**config.mk**
```make
export PLATFORM = ihp-sg13g2
export DESIGN_NAME = axi4s_demux_buf
export DESIGN_NICKNAME = d
export VERILOG_FILES = /design/src/rtl/axi4s_demux_buf_pkg.sv /design/src/rtl/axi4s_sync_fifo.sv /design/src/rtl/axi4s_demux_buf.sv
export SDC_FILE = /design/constraint.sdc
export NUM_CORES = 1
export LEC_CHECK = 0
export BUFFER_PORTS_ARGS = -buffer_cell sg13g2_buf_2
export CAP_MARGIN = 20
export CORE_MARGIN = 20
export CORE_UTILIZATION = 25
export CTS_CLUSTER_DIAMETER = 60
export DETAILED_ROUTE_END_ITERATION = 16
export PLACE_DENSITY_LB_ADDON = 0.25
export SYNTH_ARGS = -nofsm -noshare
export SYNTH_HDL_FRONTEND = slang
export SYNTH_SLANG_ARGS = --single-unit
```
**constraint.sdc**
```tcl
create_clock -name clk -period 1.3 [get_ports clk]
set_input_delay 0.26 -clock clk [delete_from_list [all_inputs] [get_ports clk]]
set_output_delay 0.26 -clock clk [all_outputs]
set_load 0.05 [all_outputs]
```
**src/rtl/axi4s_demux_buf_pkg.sv**
```systemverilog
// Shared types and helpers for the buffered AXI4-Stream demultiplexer.
//   release_state_e : per-stream packet release state (IDLE / RELEASE)
//   ptr_width()     : FIFO pointer width, one extra MSB to tell full from empty
package axi4s_demux_buf_pkg;

    typedef enum logic {
        IDLE    = 1'b0,
        RELEASE = 1'b1
    } release_state_e;

    function automatic int ptr_width(input int depth);
        return $clog2(depth) + 1;
    endfunction

endpackage

```
**src/rtl/axi4s_sync_fifo.sv**
```systemverilog
// Single-clock FIFO with registered storage.
// Full and empty are derived from pointers carrying one extra MSB.
// The head word is always presented on rd_data. It is valid whenever !empty.
//   clk, rst_n       : clock, asynchronous active-low reset
//   wr_en, wr_data   : push (ignored while full)
//   full             : no free slot
//   rd_en, rd_data   : pop (ignored while empty), head word
//   empty            : no stored word
module axi4s_sync_fifo
    import axi4s_demux_buf_pkg::*;
#(
    parameter int data_width_p = 8,
    parameter int depth_p      = 8
) (
    input  logic                    clk,
    input  logic                    rst_n,
    input  logic                    wr_en,
    input  logic [data_width_p-1:0] wr_data,
    output logic                    full,
    input  logic                    rd_en,
    output logic [data_width_p-1:0] rd_data,
    output logic                    empty
);

    localparam int ptr_w  = ptr_width(depth_p);
    localparam int addr_w = ptr_w - 1;

    logic [ptr_w-1:0]        wr_ptr;
    logic [ptr_w-1:0]        rd_ptr;
    logic [data_width_p-1:0] mem [depth_p];

    // The pointers share their address bits when the FIFO is full or empty.
    // The MSB tells the two cases apart: it differs when full and matches when empty.
    assign full    = (wr_ptr[addr_w] != rd_ptr[addr_w]) &&
                     (wr_ptr[addr_w-1:0] == rd_ptr[addr_w-1:0]);
    assign empty   = (wr_ptr == rd_ptr);
    assign rd_data = mem[rd_ptr[addr_w-1:0]];

    // NOTE: sequential state uses non-blocking (<=) so every flop samples pre-edge values.
    always_ff @(posedge clk or negedge rst_n) begin
        if (!rst_n) begin
            wr_ptr <= '0;
            rd_ptr <= '0;
            // NOTE: storage is reset because the head word drives egress data, which must read 0 out of reset.
            for (int i = 0; i < depth_p; i++) begin
                mem[i] <= '0;
            end
        end else begin
            if (wr_en && !full) begin
                mem[wr_ptr[addr_w-1:0]] <= wr_data;
                wr_ptr                  <= wr_ptr + ptr_w'(1);
            end
            if (rd_en && !empty) begin
                rd_ptr <= rd_ptr + ptr_w'(1);
            end
        end
    end

endmodule

```
**src/rtl/axi4s_demux_buf.sv**
```systemverilog
// Buffered AXI4-Stream demultiplexer.
// Each ingress beat is steered by tid into its own per-stream FIFO.
// A stalled consumer therefore blocks only its own stream.
// With packet_mode_p=1, a stream is released only once a whole tlast-terminated packet is buffered.
// A draining escape handles packets longer than the FIFO.
//   clk, rst_n                   : clock, asynchronous active-low reset
//   axi4s_i_*                    : shared ingress (tvalid/tready/tlast/tid/tdata)
//   axi4s_o_*                    : per-stream egress, one lane per stream
//   tid_err_o                    : one-cycle pulse after an out-of-range tid beat is dropped
module axi4s_demux_buf
    import axi4s_demux_buf_pkg::*;
#(
    parameter int nr_of_streams_p = 4,
    parameter int tdata_width_p   = 3,
    parameter int fifo_depth_p    = 8,
    parameter int packet_mode_p   = 0
) (
    input  logic                                             clk,
    input  logic                                             rst_n,
    output logic                                             axi4s_i_tready,
    input  logic                                             axi4s_i_tvalid,
    input  logic                                             axi4s_i_tlast,
    input  logic [$clog2(nr_of_streams_p)-1:0]               axi4s_i_tid,
    input  logic [tdata_width_p*8-1:0]                       axi4s_i_tdata,
    input  logic [nr_of_streams_p-1:0]                       axi4s_o_tready,
    output logic [nr_of_streams_p-1:0]                       axi4s_o_tvalid,
    output logic [nr_of_streams_p-1:0]                       axi4s_o_tlast,
    output logic [nr_of_streams_p-1:0][tdata_width_p*8-1:0]  axi4s_o_tdata,
    output logic                                             tid_err_o
);

    localparam int tid_w  = $clog2(nr_of_streams_p);
    localparam int data_w = tdata_width_p * 8;
    localparam int cnt_w  = ptr_width(fifo_depth_p);

    logic [nr_of_streams_p-1:0]           sel;
    logic                                 tid_in_range;
    logic [nr_of_streams_p-1:0]           full;
    logic [nr_of_streams_p-1:0]           empty;
    logic [nr_of_streams_p-1:0]           wr_en;
    logic [nr_of_streams_p-1:0]           pop;
    logic [nr_of_streams_p-1:0]           head_last;
    logic [nr_of_streams_p-1:0][data_w:0] head_word;

    // The tid decode is one-hot, so a non-power-of-two stream count leaves
    // the unused tid codes with no select bit set. Those beats count as out of range.
    // NOTE: every always_comb output gets a default first so no path can infer a latch.
    always_comb begin
        sel = '0;
        for (int i = 0; i < nr_of_streams_p; i++) begin
            if (axi4s_i_tid == tid_w'(i)) begin
                sel[i] = 1'b1;
            end
        end
        tid_in_range   = |sel;
        // No pass-through: a pop in the same cycle does not open a full FIFO.
        axi4s_i_tready = tid_in_range ? |(sel & ~full) : 1'b1;
    end

    assign wr_en = {nr_of_streams_p{axi4s_i_tvalid && axi4s_i_tready}} & sel;
    assign pop   = axi4s_o_tvalid & axi4s_o_tready;

    // Out-of-range beats are always accepted (ready=1) and then dropped.
    always_ff @(posedge clk or negedge rst_n) begin
        if (!rst_n) begin
            tid_err_o <= 1'b0;
        end else begin
            tid_err_o <= axi4s_i_tvalid && !tid_in_range;
        end
    end

    for (genvar g = 0; g < nr_of_streams_p; g++) begin : g_stream

        axi4s_sync_fifo #(
            .data_width_p (data_w + 1),
            .depth_p      (fifo_depth_p)
        ) u_fifo (
            .clk     (clk),
            .rst_n   (rst_n),
            .wr_en   (wr_en[g]),
            .wr_data ({axi4s_i_tlast, axi4s_i_tdata}),
            .full    (full[g]),
            .rd_en   (pop[g]),
            .rd_data (head_word[g]),
            .empty   (empty[g])
        );

        assign head_last[g]        = head_word[g][data_w];
        assign axi4s_o_tlast[g]    = head_last[g];
        assign axi4s_o_tdata[g]    = head_word[g][data_w-1:0];

        if (packet_mode_p != 0) begin : g_pkt
            // pkt_cnt counts the tlast beats currently held in this FIFO.
            logic [cnt_w-1:0] pkt_cnt;
            logic             draining;
            release_state_e   state;
            logic             wr_last;
            logic             pop_last;

            assign wr_last  = wr_en[g] && axi4s_i_tlast;
            assign pop_last = pop[g] && head_last[g];

            // A full FIFO with no complete packet can never gain one.
            // Release it anyway (draining) until that oversized packet's tlast leaves.
            assign axi4s_o_tvalid[g] = !empty[g] &&
                                       ((pkt_cnt != '0) || full[g] || draining);

            always_ff @(posedge clk or negedge rst_n) begin
                if (!rst_n) begin
                    pkt_cnt  <= '0;
                    draining <= 1'b0;
                    state    <= IDLE;
                end else begin
                    if (wr_last && !pop_last) begin
                        pkt_cnt <= pkt_cnt + cnt_w'(1);
                    end else if (!wr_last && pop_last) begin
                        pkt_cnt <= pkt_cnt - cnt_w'(1);
                    end

                    if (pop_last) begin
                        draining <= 1'b0;
                    end else if (full[g] && (pkt_cnt == '0)) begin
                        draining <= 1'b1;
                    end

                    case (state)
                        IDLE: begin
                            if ((pkt_cnt != '0) || full[g]) begin
                                state <= RELEASE;
                            end
                        end
                        RELEASE: begin
                            if (pop_last && !wr_last && (pkt_cnt == cnt_w'(1)) && !draining) begin
                                state <= IDLE;
                            end
                        end
                        default: state <= IDLE;
                    endcase
                end
            end
        end else begin : g_cut
            assign axi4s_o_tvalid[g] = !empty[g];
        end
    end

endmodule

```
==> impl_results.rst, run 1 <==
.. list-table::
   :header-rows: 1

   * - Metric
     - Value
   * - Register-to-register setup slack
     - -0.50 ns
   * - Worst setup EP type
     - register
   * - Most common cell after layout, fill and taps aside
     - sg13g2_mux2_1
   * - Number of unique standard cell types used by synthesis
     - 27
   * - Termination of the worst setup path
     - g_stream[0].u_fifo.mem[134]$_DFFE_PN0P_
   * - Worst-Margin Slew
     - 0.248 ns
   * - Hold Slack
     - 0.122 ns
   * - Number of violations of the max-capacitance limit
     - 0
   * - Floorplan row count
     - 140
   * - Fmax
     - 0.554 GHz
   * - R2r startpoint
     - g_stream[2].u_fifo.rd_ptr[0]$_DFFE_PN0P_
   * - Pin count of the biggest net entering global routing
     - 17
   * - R2R cell count
     - 14
   * - Worst setup timing slack at the placement stage
     - -0.557 ns
   * - Number of warnings issued by yosys
     - 1
   * - Post-synthesis instance area
     - 0.0711 sq mm
   * - Maximum vdd ir drop
     - 33.1 mV
   * - Residual DRC count
     - 0
   * - Grt ovf
     - 0
   * - Area growth, synth to finish
     - 31.0%
   * - Static leakage
     - 12.8 uW
   * - Post-synthesis cell count
     - 2382
   * - Share of cells above drive strength 1
     - 0.283
   * - Detailed-route wire length
     - 150000 um
   * - Final Max Tran Viols
     - 0
   * - Min Clock Period, post-route
     - 1.80 ns
   * - Max-slew headroom at the worst pin
     - 0.901
   * - Post-detailed-route count of antenna-violating nets
     - 0
   * - Status
     - complete, but fails checks
   * - Pwr Density
     - 1330 mW/mm^2
   * - CP Launch Point
     - g_stream[2].u_fifo.rd_ptr[0]$_DFFE_PN0P_
   * - Initial core utilization
     - 0.252
   * - Number of design-rule violations left by the first detailed-router iteration
     - 842
   * - Number of tap cells inserted
     - 0
   * - Horizontal die dimension
     - 573 um
   * - Leading cell types in the layout, fill and taps excluded
     - 842 x sg13g2_mux2_1, 823 x sg13g2_dfrbpq_1, 323 x sg13g2_buf_16, 307 x sg13g2_buf_8, 275 x sg13g2_buf_1
   * - Floorplan Core Area
     - 0.282 sq mm
   * - Sequential element share of the synthesized area
     - 0.573
   * - Proportion of power drawn by combinational gates
     - 0.332
   * - Worst setup margin
     - -0.504 ns
   * - Hold WC Path Type
     - input pin to register
   * - Via density per instance
     - 6.83
   * - GRT Util Overall
     - 0.0580
   * - Detailed-route via count
     - 22157
   * - Routability congestion estimate
     - 0.464
   * - DIE HEIGHT
     - 573 um
   * - H-tree levels
     - 5
   * - Flops & latches, synth
     - 832
   * - Initial antenna violation count
     - 3
   * - Internal
     - 94900 uW
   * - Number of iterations in the first detailed-routing pass
     - 4
   * - HPWL reported at the end of detailed placement
     - 111000 um
   * - Worst-Skew Late Latency
     - 0.43 ns
   * - Synth Area per Inst
     - 29.9 sq um
   * - Worst reg2reg endpoint
     - g_stream[0].u_fifo.mem[134]$_DFFE_PN0P_
   * - Unrepaired setup endpoints after global routing
     - true
   * - Max-fanout violation count
     - 1
   * - Number of CTS-inserted buffers
     - 174
   * - TritonCTS clock tree
     - built
   * - Hold Fails Final Rpt
     - 0
   * - Main flop type after synthesis
     - sg13g2_dfrbpq_1
   * - Average detailed-routed wire length per instance
     - 46.3 um
   * - Net count after synthesis
     - 2416
   * - Largest fanout on the critical path
     - 7
   * - Vias in the first global route
     - 25269
   * - Setup CP Type
     - register to register
   * - Reported net switching power
     - 29000 uW
   * - Placed insts
     - 2882
   * - Net switching share of the total power
     - 0.234
   * - Number of buffers added on ports
     - 138
   * - Arr. time, crit path
     - 2.11 ns
   * - CTS root buf
     - sg13g2_buf_16
   * - Total setup violations reported at the end of the flow
     - 921
   * - Clk sinks
     - 832
   * - Final-stage net count
     - 3212
   * - Clk slew on worst S/H paths
     - 0.02 ns
   * - Category of the worst setup path launch point
     - register
   * - Worst clock skew on the final layout
     - 0.0316 ns
   * - Clk pwr share
     - 0.245
   * - Endpoint required time on the critical path
     - 1.61 ns
   * - Area of the die
     - 0.329 sq mm
   * - Flop pwr share
     - 0.422
   * - Number of top-level pins
     - 140
   * - Violations in the final reports
     - max-fanout violations, negative setup slack
   * - Share of the clock period used by the worst path
     - 1.39
   * - Number of standard cells in the final layout excluding fillers
     - 3245
   * - Buffers from clock root to sink, at most
     - 4
   * - Overall power of the completed layout
     - 124000 uW
   * - First-pass GRT wire length
     - 217000 um
stage by stage:
stage	TNS (ns)	cell area, sq um	util
2_1_floorplan	-56.27	72100	-
3_3_place_gp	-357.34	76800	0.272
3_5_place_dp	-365.66	76800	0.272
4_1_cts	-454.97	89400	0.317
5_1_grt	-494.50	93200	0.330
6_report	-380.03	93200	0.330
final cells by class:
class | count | area [sq um]
Sequential cell | 832 | 40800
Multi-Input combinational cell | 1257 | 25900
Antenna cell | 1 | 5.44
Timing Repair Buffer | 909 | 17600
Inverter | 3 | 45.4
Fill cell | 17002 | 189000
Clock inverter | 47 | 341
Clock buffer | 195 | 8520
Tie cell | 1 | 7.26
power by group through the flow:
stage               registers [uW]  clock network, uW  logic [uW]
finish                       52400              30400       41200
floorplan                    51200                  0       25000
CTS                          52400              30700       40100
global route                 53100              31700       43700
global placement             52200                  0       33200
detailed placement           52600                  0       33400
Yosys cell counts (6+ instances only):
library cell,number,area [sq um]
sg13g2_mux4_1,201,7660
sg13g2_nand4_1,18,196
sg13g2_buf_16,26,1180
sg13g2_nor2b_1,10,90.7
sg13g2_mux2_1,900,16300
sg13g2_nand2_1,18,131
sg13g2_buf_4,12,174
sg13g2_xnor2_1,40,581
sg13g2_and3_1,8,102
sg13g2_xor2_1,9,131
sg13g2_dfrbpq_1,832,40800
sg13g2_buf_8,86,2030
sg13g2_buf_2,6,54.4
sg13g2_nand3_1,25,227
sg13g2_buf_1,159,1150
sg13g2_and2_1,7,63.5
routing by layer:
metal	up-vias	wire length, um	global-route usage
Metal2	10706	84600	0.144
Metal4	0	1010	0.0000750
Metal1	11356	-	-
Metal3	95	64500	0.0923
Metal5	-	0	0
state kept, by name, summed over array words and instances, names as in the netlist:
signal and flops:
g_stream.u_fifo.mem 800, g_stream.u_fifo.rd_ptr 16, g_stream.u_fifo.wr_ptr 16
cell families after synthesis:
family          Yosys count  synth area share
compound gates            3          0.000383
xor+xnor                 49            0.0100
buf+inv                 292            0.0652
flops                   832             0.573
mux                    1101             0.337
other cells               1          0.000102
simple gates            104            0.0141
worst min path at each step:
stage / from / endpoint / slack [ns] / depth (start not counted)
floorplan: g_stream[3].u_fifo.rd_ptr[3]$_DFFE_PN0P_ / g_stream[3].u_fifo.rd_ptr[3]$_DFFE_PN0P_ / 0.28 / 1
global placement: g_stream[2].u_fifo.mem[88]$_DFFE_PN0P_ / g_stream[2].u_fifo.mem[88]$_DFFE_PN0P_ / 0.31 / 1
detailed placement: g_stream[2].u_fifo.mem[185]$_DFFE_PN0P_ / g_stream[2].u_fifo.mem[185]$_DFFE_PN0P_ / 0.31 / 1
CTS: axi4s_i_tdata[11] / g_stream[3].u_fifo.mem[186]$_DFFE_PN0P_ / 0.005 / 2
global route: axi4s_i_tdata[15] / g_stream[3].u_fifo.mem[115]$_DFFE_PN0P_ / 0.02 / 2
finish: axi4s_i_tvalid / g_stream[0].u_fifo.wr_ptr[1]$_DFFE_PN0P_ / 0.12 / 3
repair_timing:
item                                   in CTS  in global routing
setup buffers                              38                 82
endpoints found under the hold margin       7                 13
pin swaps                                   7                  6
gates cloned                                0                  0
hold buffers                                6                  6
setup endpoints to repair                 921                924
resized for setup                         481                205
critical path, stage by stage, from the launching register on:
cell	delay (ns)
sg13g2_dfrbpq_2	0.19
sg13g2_xnor2_1	0.10
sg13g2_and4_2	0.25
sg13g2_mux4_1	0.21
sg13g2_buf_8	0.10
sg13g2_inv_16	0.03
sg13g2_buf_16	0.07
sg13g2_buf_16	0.07
sg13g2_buf_16	0.08
sg13g2_buf_16	0.07
sg13g2_nand4_1	0.06
sg13g2_buf_8	0.13
sg13g2_buf_8	0.09
sg13g2_buf_16	0.07
sg13g2_mux2_1	0.16
Note: power is estimated with default switching activity, not from simulation.
==> run 2, diff against run 1 <==
CORE_UTILIZATION = 55   (was 25)
==> run 2 against run 1 <==
  * The run still ends with max-fanout violations, negative setup slack unresolved
  * Critical path depth down 1
  * Via count down 1.1%
  * Final cell count down 5.2%
  * Register-to-register slack worse by 0.04 ns
  * Clock skew down 0.020 ns
  * Count of clock-buffer cells in the layout down 59
  * First-iteration DRC count up 25%
  * Worst hold slack worse by 0.025 ns
  * Combinational power down 7.5%
  * Core utilization up 34 points
  * Routed wire length down 15%
  * Flip-flop and latch count unchanged
  * Critical endpoint is now g_stream[2].u_fifo.mem[2]$_DFFE_PN0P_
  * Largest cell class unchanged
  * Largest power group unchanged
==> impl_results.rst, run 2 (same netlist as run 1, synthesis figures left out) <==
.. list-table::
   :header-rows: 1

   * - Metric
     - Value
   * - Kind of cell with the highest combined delay on the critical path
     - buffers and inverters
   * - Hold WC Path Type
     - input pin to register
   * - Number of tap cells inserted
     - 0 (unchanged)
   * - First-pass GRT wire length
     - 193000 um (-11%)
   * - Cell seen most often among critical-path stages
     - sg13g2_buf_8
   * - Total negative slack
     - -390.91 ns (-10.88 ns)
   * - Max-fanout violation count
     - 1 (unchanged)
   * - HPWL reported at the end of detailed placement
     - 93500 um (-15%)
   * - Number of diodes added for antenna fixing
     - 0 (-1)
   * - DIE HEIGHT
     - 400 um (-30%)
   * - Horizontal die dimension
     - 400 um (-30%)
   * - Number of CTS-inserted buffers
     - 128 (-26%)
   * - Worst-Margin Slew
     - 0.342 ns (+0.0944 ns)
   * - GRT Util Overall
     - 0.103 (+0.0449)
   * - Pin count of the biggest net entering global routing
     - 17 (unchanged)
   * - Area growth, synth to finish
     - 20.8%
   * - Share of the clock period used by the worst path
     - 1.42 (+0.0333)
   * - Number of design-rule violations left by the first detailed-router iteration
     - 1054 (+25%)
   * - Initial core utilization
     - 0.558 (+0.305)
   * - Peak per-stage delay on the critical path
     - 0.22 ns (-0.03 ns)
   * - Setup CP Type
     - register to register
   * - Most common cell after layout, fill and taps aside
     - sg13g2_mux2_1
   * - Total setup violations reported at the end of the flow
     - 921 (unchanged)
   * - Worst clock skew on the final layout
     - 0.0114 ns (-0.0202 ns)
   * - Via density per instance
     - 7.12 (+4.3%)
   * - Residual DRC count
     - 0 (unchanged)
   * - Overall power of the completed layout
     - 113000 uW (-8.8%)
   * - Routing usage on Metal3
     - 0.165 (+0.0729)
   * - Worst path buffer plus inverter count
     - 8 (-1)
   * - Status
     - complete, but fails checks
   * - Buffers from clock root to sink, at most
     - 3 (-1)
   * - Largest fanout on the critical path
     - 8 (+1)
   * - Placed insts
     - 2882 (unchanged)
   * - CP max-delay cell
     - sg13g2_mux4_1
   * - Detailed-route via count
     - 21912 (-1.1%)
   * - H-tree levels
     - 4 (-1)
   * - Most utilized layer in the global route result
     - Metal2
   * - Max-slew headroom at the worst pin
     - 0.863 (-0.0377)
   * - Hold Fails Final Rpt
     - 0 (unchanged)
   * - Critical path, cell by cell
     - buf_8 > xnor2_1 > and4_1 > mux4_1 > buf_8 > inv_16 > buf_1 > buf_2 > buf_4 > nand4_1 > buf_8 > buf_8 > mux2_1
   * - Metal4 Usage GRT
     - 0.0000526 (-0.0000224)
   * - Hold Slack
     - 0.0968 ns (-0.0251 ns)
   * - Worst setup timing slack at the placement stage
     - -0.484 ns (+0.0728 ns)
   * - Final Max Tran Viols
     - 0 (unchanged)
   * - Pwr Density
     - 1320 mW/mm^2 (-1.1%)
   * - Routing usage on Metal2
     - 0.255 (+0.111)
   * - Number of iterations in the first detailed-routing pass
     - 5 (+1)
   * - Floorplan row count
     - 94 (-33%)
   * - Number of standard cells in the final layout excluding fillers
     - 3077 (-5.2%)
   * - Regs by FF count
     - g_stream.u_fifo.mem: 800 flops, g_stream.u_fifo.rd_ptr: 16 flops, g_stream.u_fifo.wr_ptr: 16 flops
   * - Register-to-register setup slack
     - -0.55 ns (-0.04 ns)
   * - Register bank with the most flops
     - g_stream.u_fifo.mem
   * - TritonCTS clock tree
     - built
   * - Maximum vdd ir drop
     - 24.8 mV (-25%)
   * - Worst setup margin
     - -0.547 ns (-0.0433 ns)
   * - Worst setup EP type
     - register
   * - Number of top-level pins
     - 140 (unchanged)
   * - Final-stage net count
     - 3083 (-4.0%)
   * - Number of violations of the max-capacitance limit
     - 0 (unchanged)
   * - Post-detailed-route count of antenna-violating nets
     - 0 (unchanged)
   * - Min Clock Period, post-route
     - 1.85 ns (+0.0433 ns)
   * - Clk sinks
     - 832 (unchanged)
   * - Fmax
     - 0.541 GHz (-2.3%)
   * - Area of the die
     - 0.160 sq mm (-51%)
   * - Endpoint required time on the critical path
     - 1.54 ns (-0.07 ns)
   * - CTS root buf
     - sg13g2_buf_16
   * - Share of cells above drive strength 1
     - 0.234 (-0.0493)
   * - Number of buffers added on ports
     - 138 (unchanged)
   * - Category of the worst setup path launch point
     - register
   * - Floorplan Core Area
     - 0.128 sq mm (-55%)
   * - Static leakage
     - 3.51 uW (-73%)
   * - Violations in the final reports
     - max-fanout violations, negative setup slack
   * - Detailed-route wire length
     - 128000 um (-15%)
   * - Filler Cell Count
     - 5028 (-70%)
   * - Arr. time, crit path
     - 2.08 ns (-0.03 ns)
   * - Worst-Skew Late Latency
     - 0.35 ns (-0.08 ns)
   * - Initial antenna violation count
     - 0 (-3)
   * - Unrepaired setup endpoints after global routing
     - true
   * - Grt ovf
     - 0 (unchanged)
   * - Clk slew on worst S/H paths
     - 0.02 ns (about the same)
   * - Max FFs per register
     - 800 (unchanged)
   * - Average detailed-routed wire length per instance
     - 41.5 um (-10%)
   * - Leading cell types in the layout, fill and taps excluded
     - 861 x sg13g2_mux2_1, 823 x sg13g2_dfrbpq_1, 306 x sg13g2_buf_1, 220 x sg13g2_buf_8, 204 x sg13g2_buf_16
   * - Vias in the first global route
     - 24677 (-2.3%)
   * - Routability congestion estimate
     - 0.485 (+4.4%)
-- run 2: cell count changes in the layout (fill, tap and decap cells not counted), sizes merged --
cell / previous run / this run
buf: 1092 / 962
antennanp: 1 / 0
inv: 50 / 25
dlygate4sd3: 12 / 0
-- run 2: area by class of cell --
| cell class | count | area [sq um] | share of cell area |
|---|---|---|---|
| clock buffers | 136 | 6040 | 0.0703 |
| clock inverters | 22 | 140 | 0.00163 |
| multi-input cells | 1257 | 25800 | 0.301 |
| repair buffers | 826 | 13100 | 0.152 |
| tie cells | 1 | 7.26 | 0.0000845 |
| inverters | 3 | 45.4 | 0.000528 |
| flip-flops and latches | 832 | 40800 | 0.475 |
-- run 2: worst min-delay path: stages --
cell and delay (ns):
sg13g2_buf_2 0.06, sg13g2_nand2_1 0.04, sg13g2_xnor2_1 0.05
-- run 2: per-layer routing --
| metal | vias up | wire (um) |
|---|---|---|
| Metal1 | 11019 | - |
| Metal2 | 10671 | 69700 |
| Metal3 | 222 | 56700 |
| Metal4 | 0 | 1300 |
| Metal5 | - | 0 |
-- run 2: report_power, final --
group          internal [uW]  total, uW  switching (uW)
clock                  14900      22500            7620
combinational          22900      38100           15300
sequential             48800      52400            3560
total                  86600     113000           26500
-- run 2: path summary, 6_finish.rpt --
| check | start | end | cells past startpoint |
|---|---|---|---|
| setup / recovery | g_stream[0].u_fifo.rd_ptr[0]$_DFFE_PN0P_ | g_stream[2].u_fifo.mem[2]$_DFFE_PN0P_ | 13 |
| setup reg to reg | g_stream[0].u_fifo.rd_ptr[0]$_DFFE_PN0P_ | g_stream[2].u_fifo.mem[2]$_DFFE_PN0P_ | 13 |
| max in group asynchronous | rst_n | g_stream[3].u_fifo.mem[177]$_DFFE_PN0P_ | 7 |
| hold reg to reg | g_stream[3].u_fifo.rd_ptr[3]$_DFFE_PN0P_ | g_stream[3].u_fifo.rd_ptr[3]$_DFFE_PN0P_ | 1 |
| min in group asynchronous | rst_n | g_stream[1].u_fifo.mem[157]$_DFFE_PN0P_ | 2 |
| hold / removal | axi4s_o_tready[2] | g_stream[2].u_fifo.rd_ptr[0]$_DFFE_PN0P_ | 3 |
-- run 2: what timing repair did --
action | CTS | global route
hold buffers | 0 | 0
endpoints found under the setup margin | 920 | 924
gates cloned | 0 | 0
setup buffers | 32 | 5
gates resized for setup | 418 | 17
pin swaps | 4 | 3
-- run 2: per-stage QoR --
| step | utilization | instance area, sq um |
|---|---|---|
| finish | 0.673 | 85900 |
| global route | 0.673 | 85900 |
| CTS | 0.672 | 85700 |
| detailed placement | 0.597 | 76200 |
| global placement | 0.597 | 76200 |
| floorplan | - | 72100 |
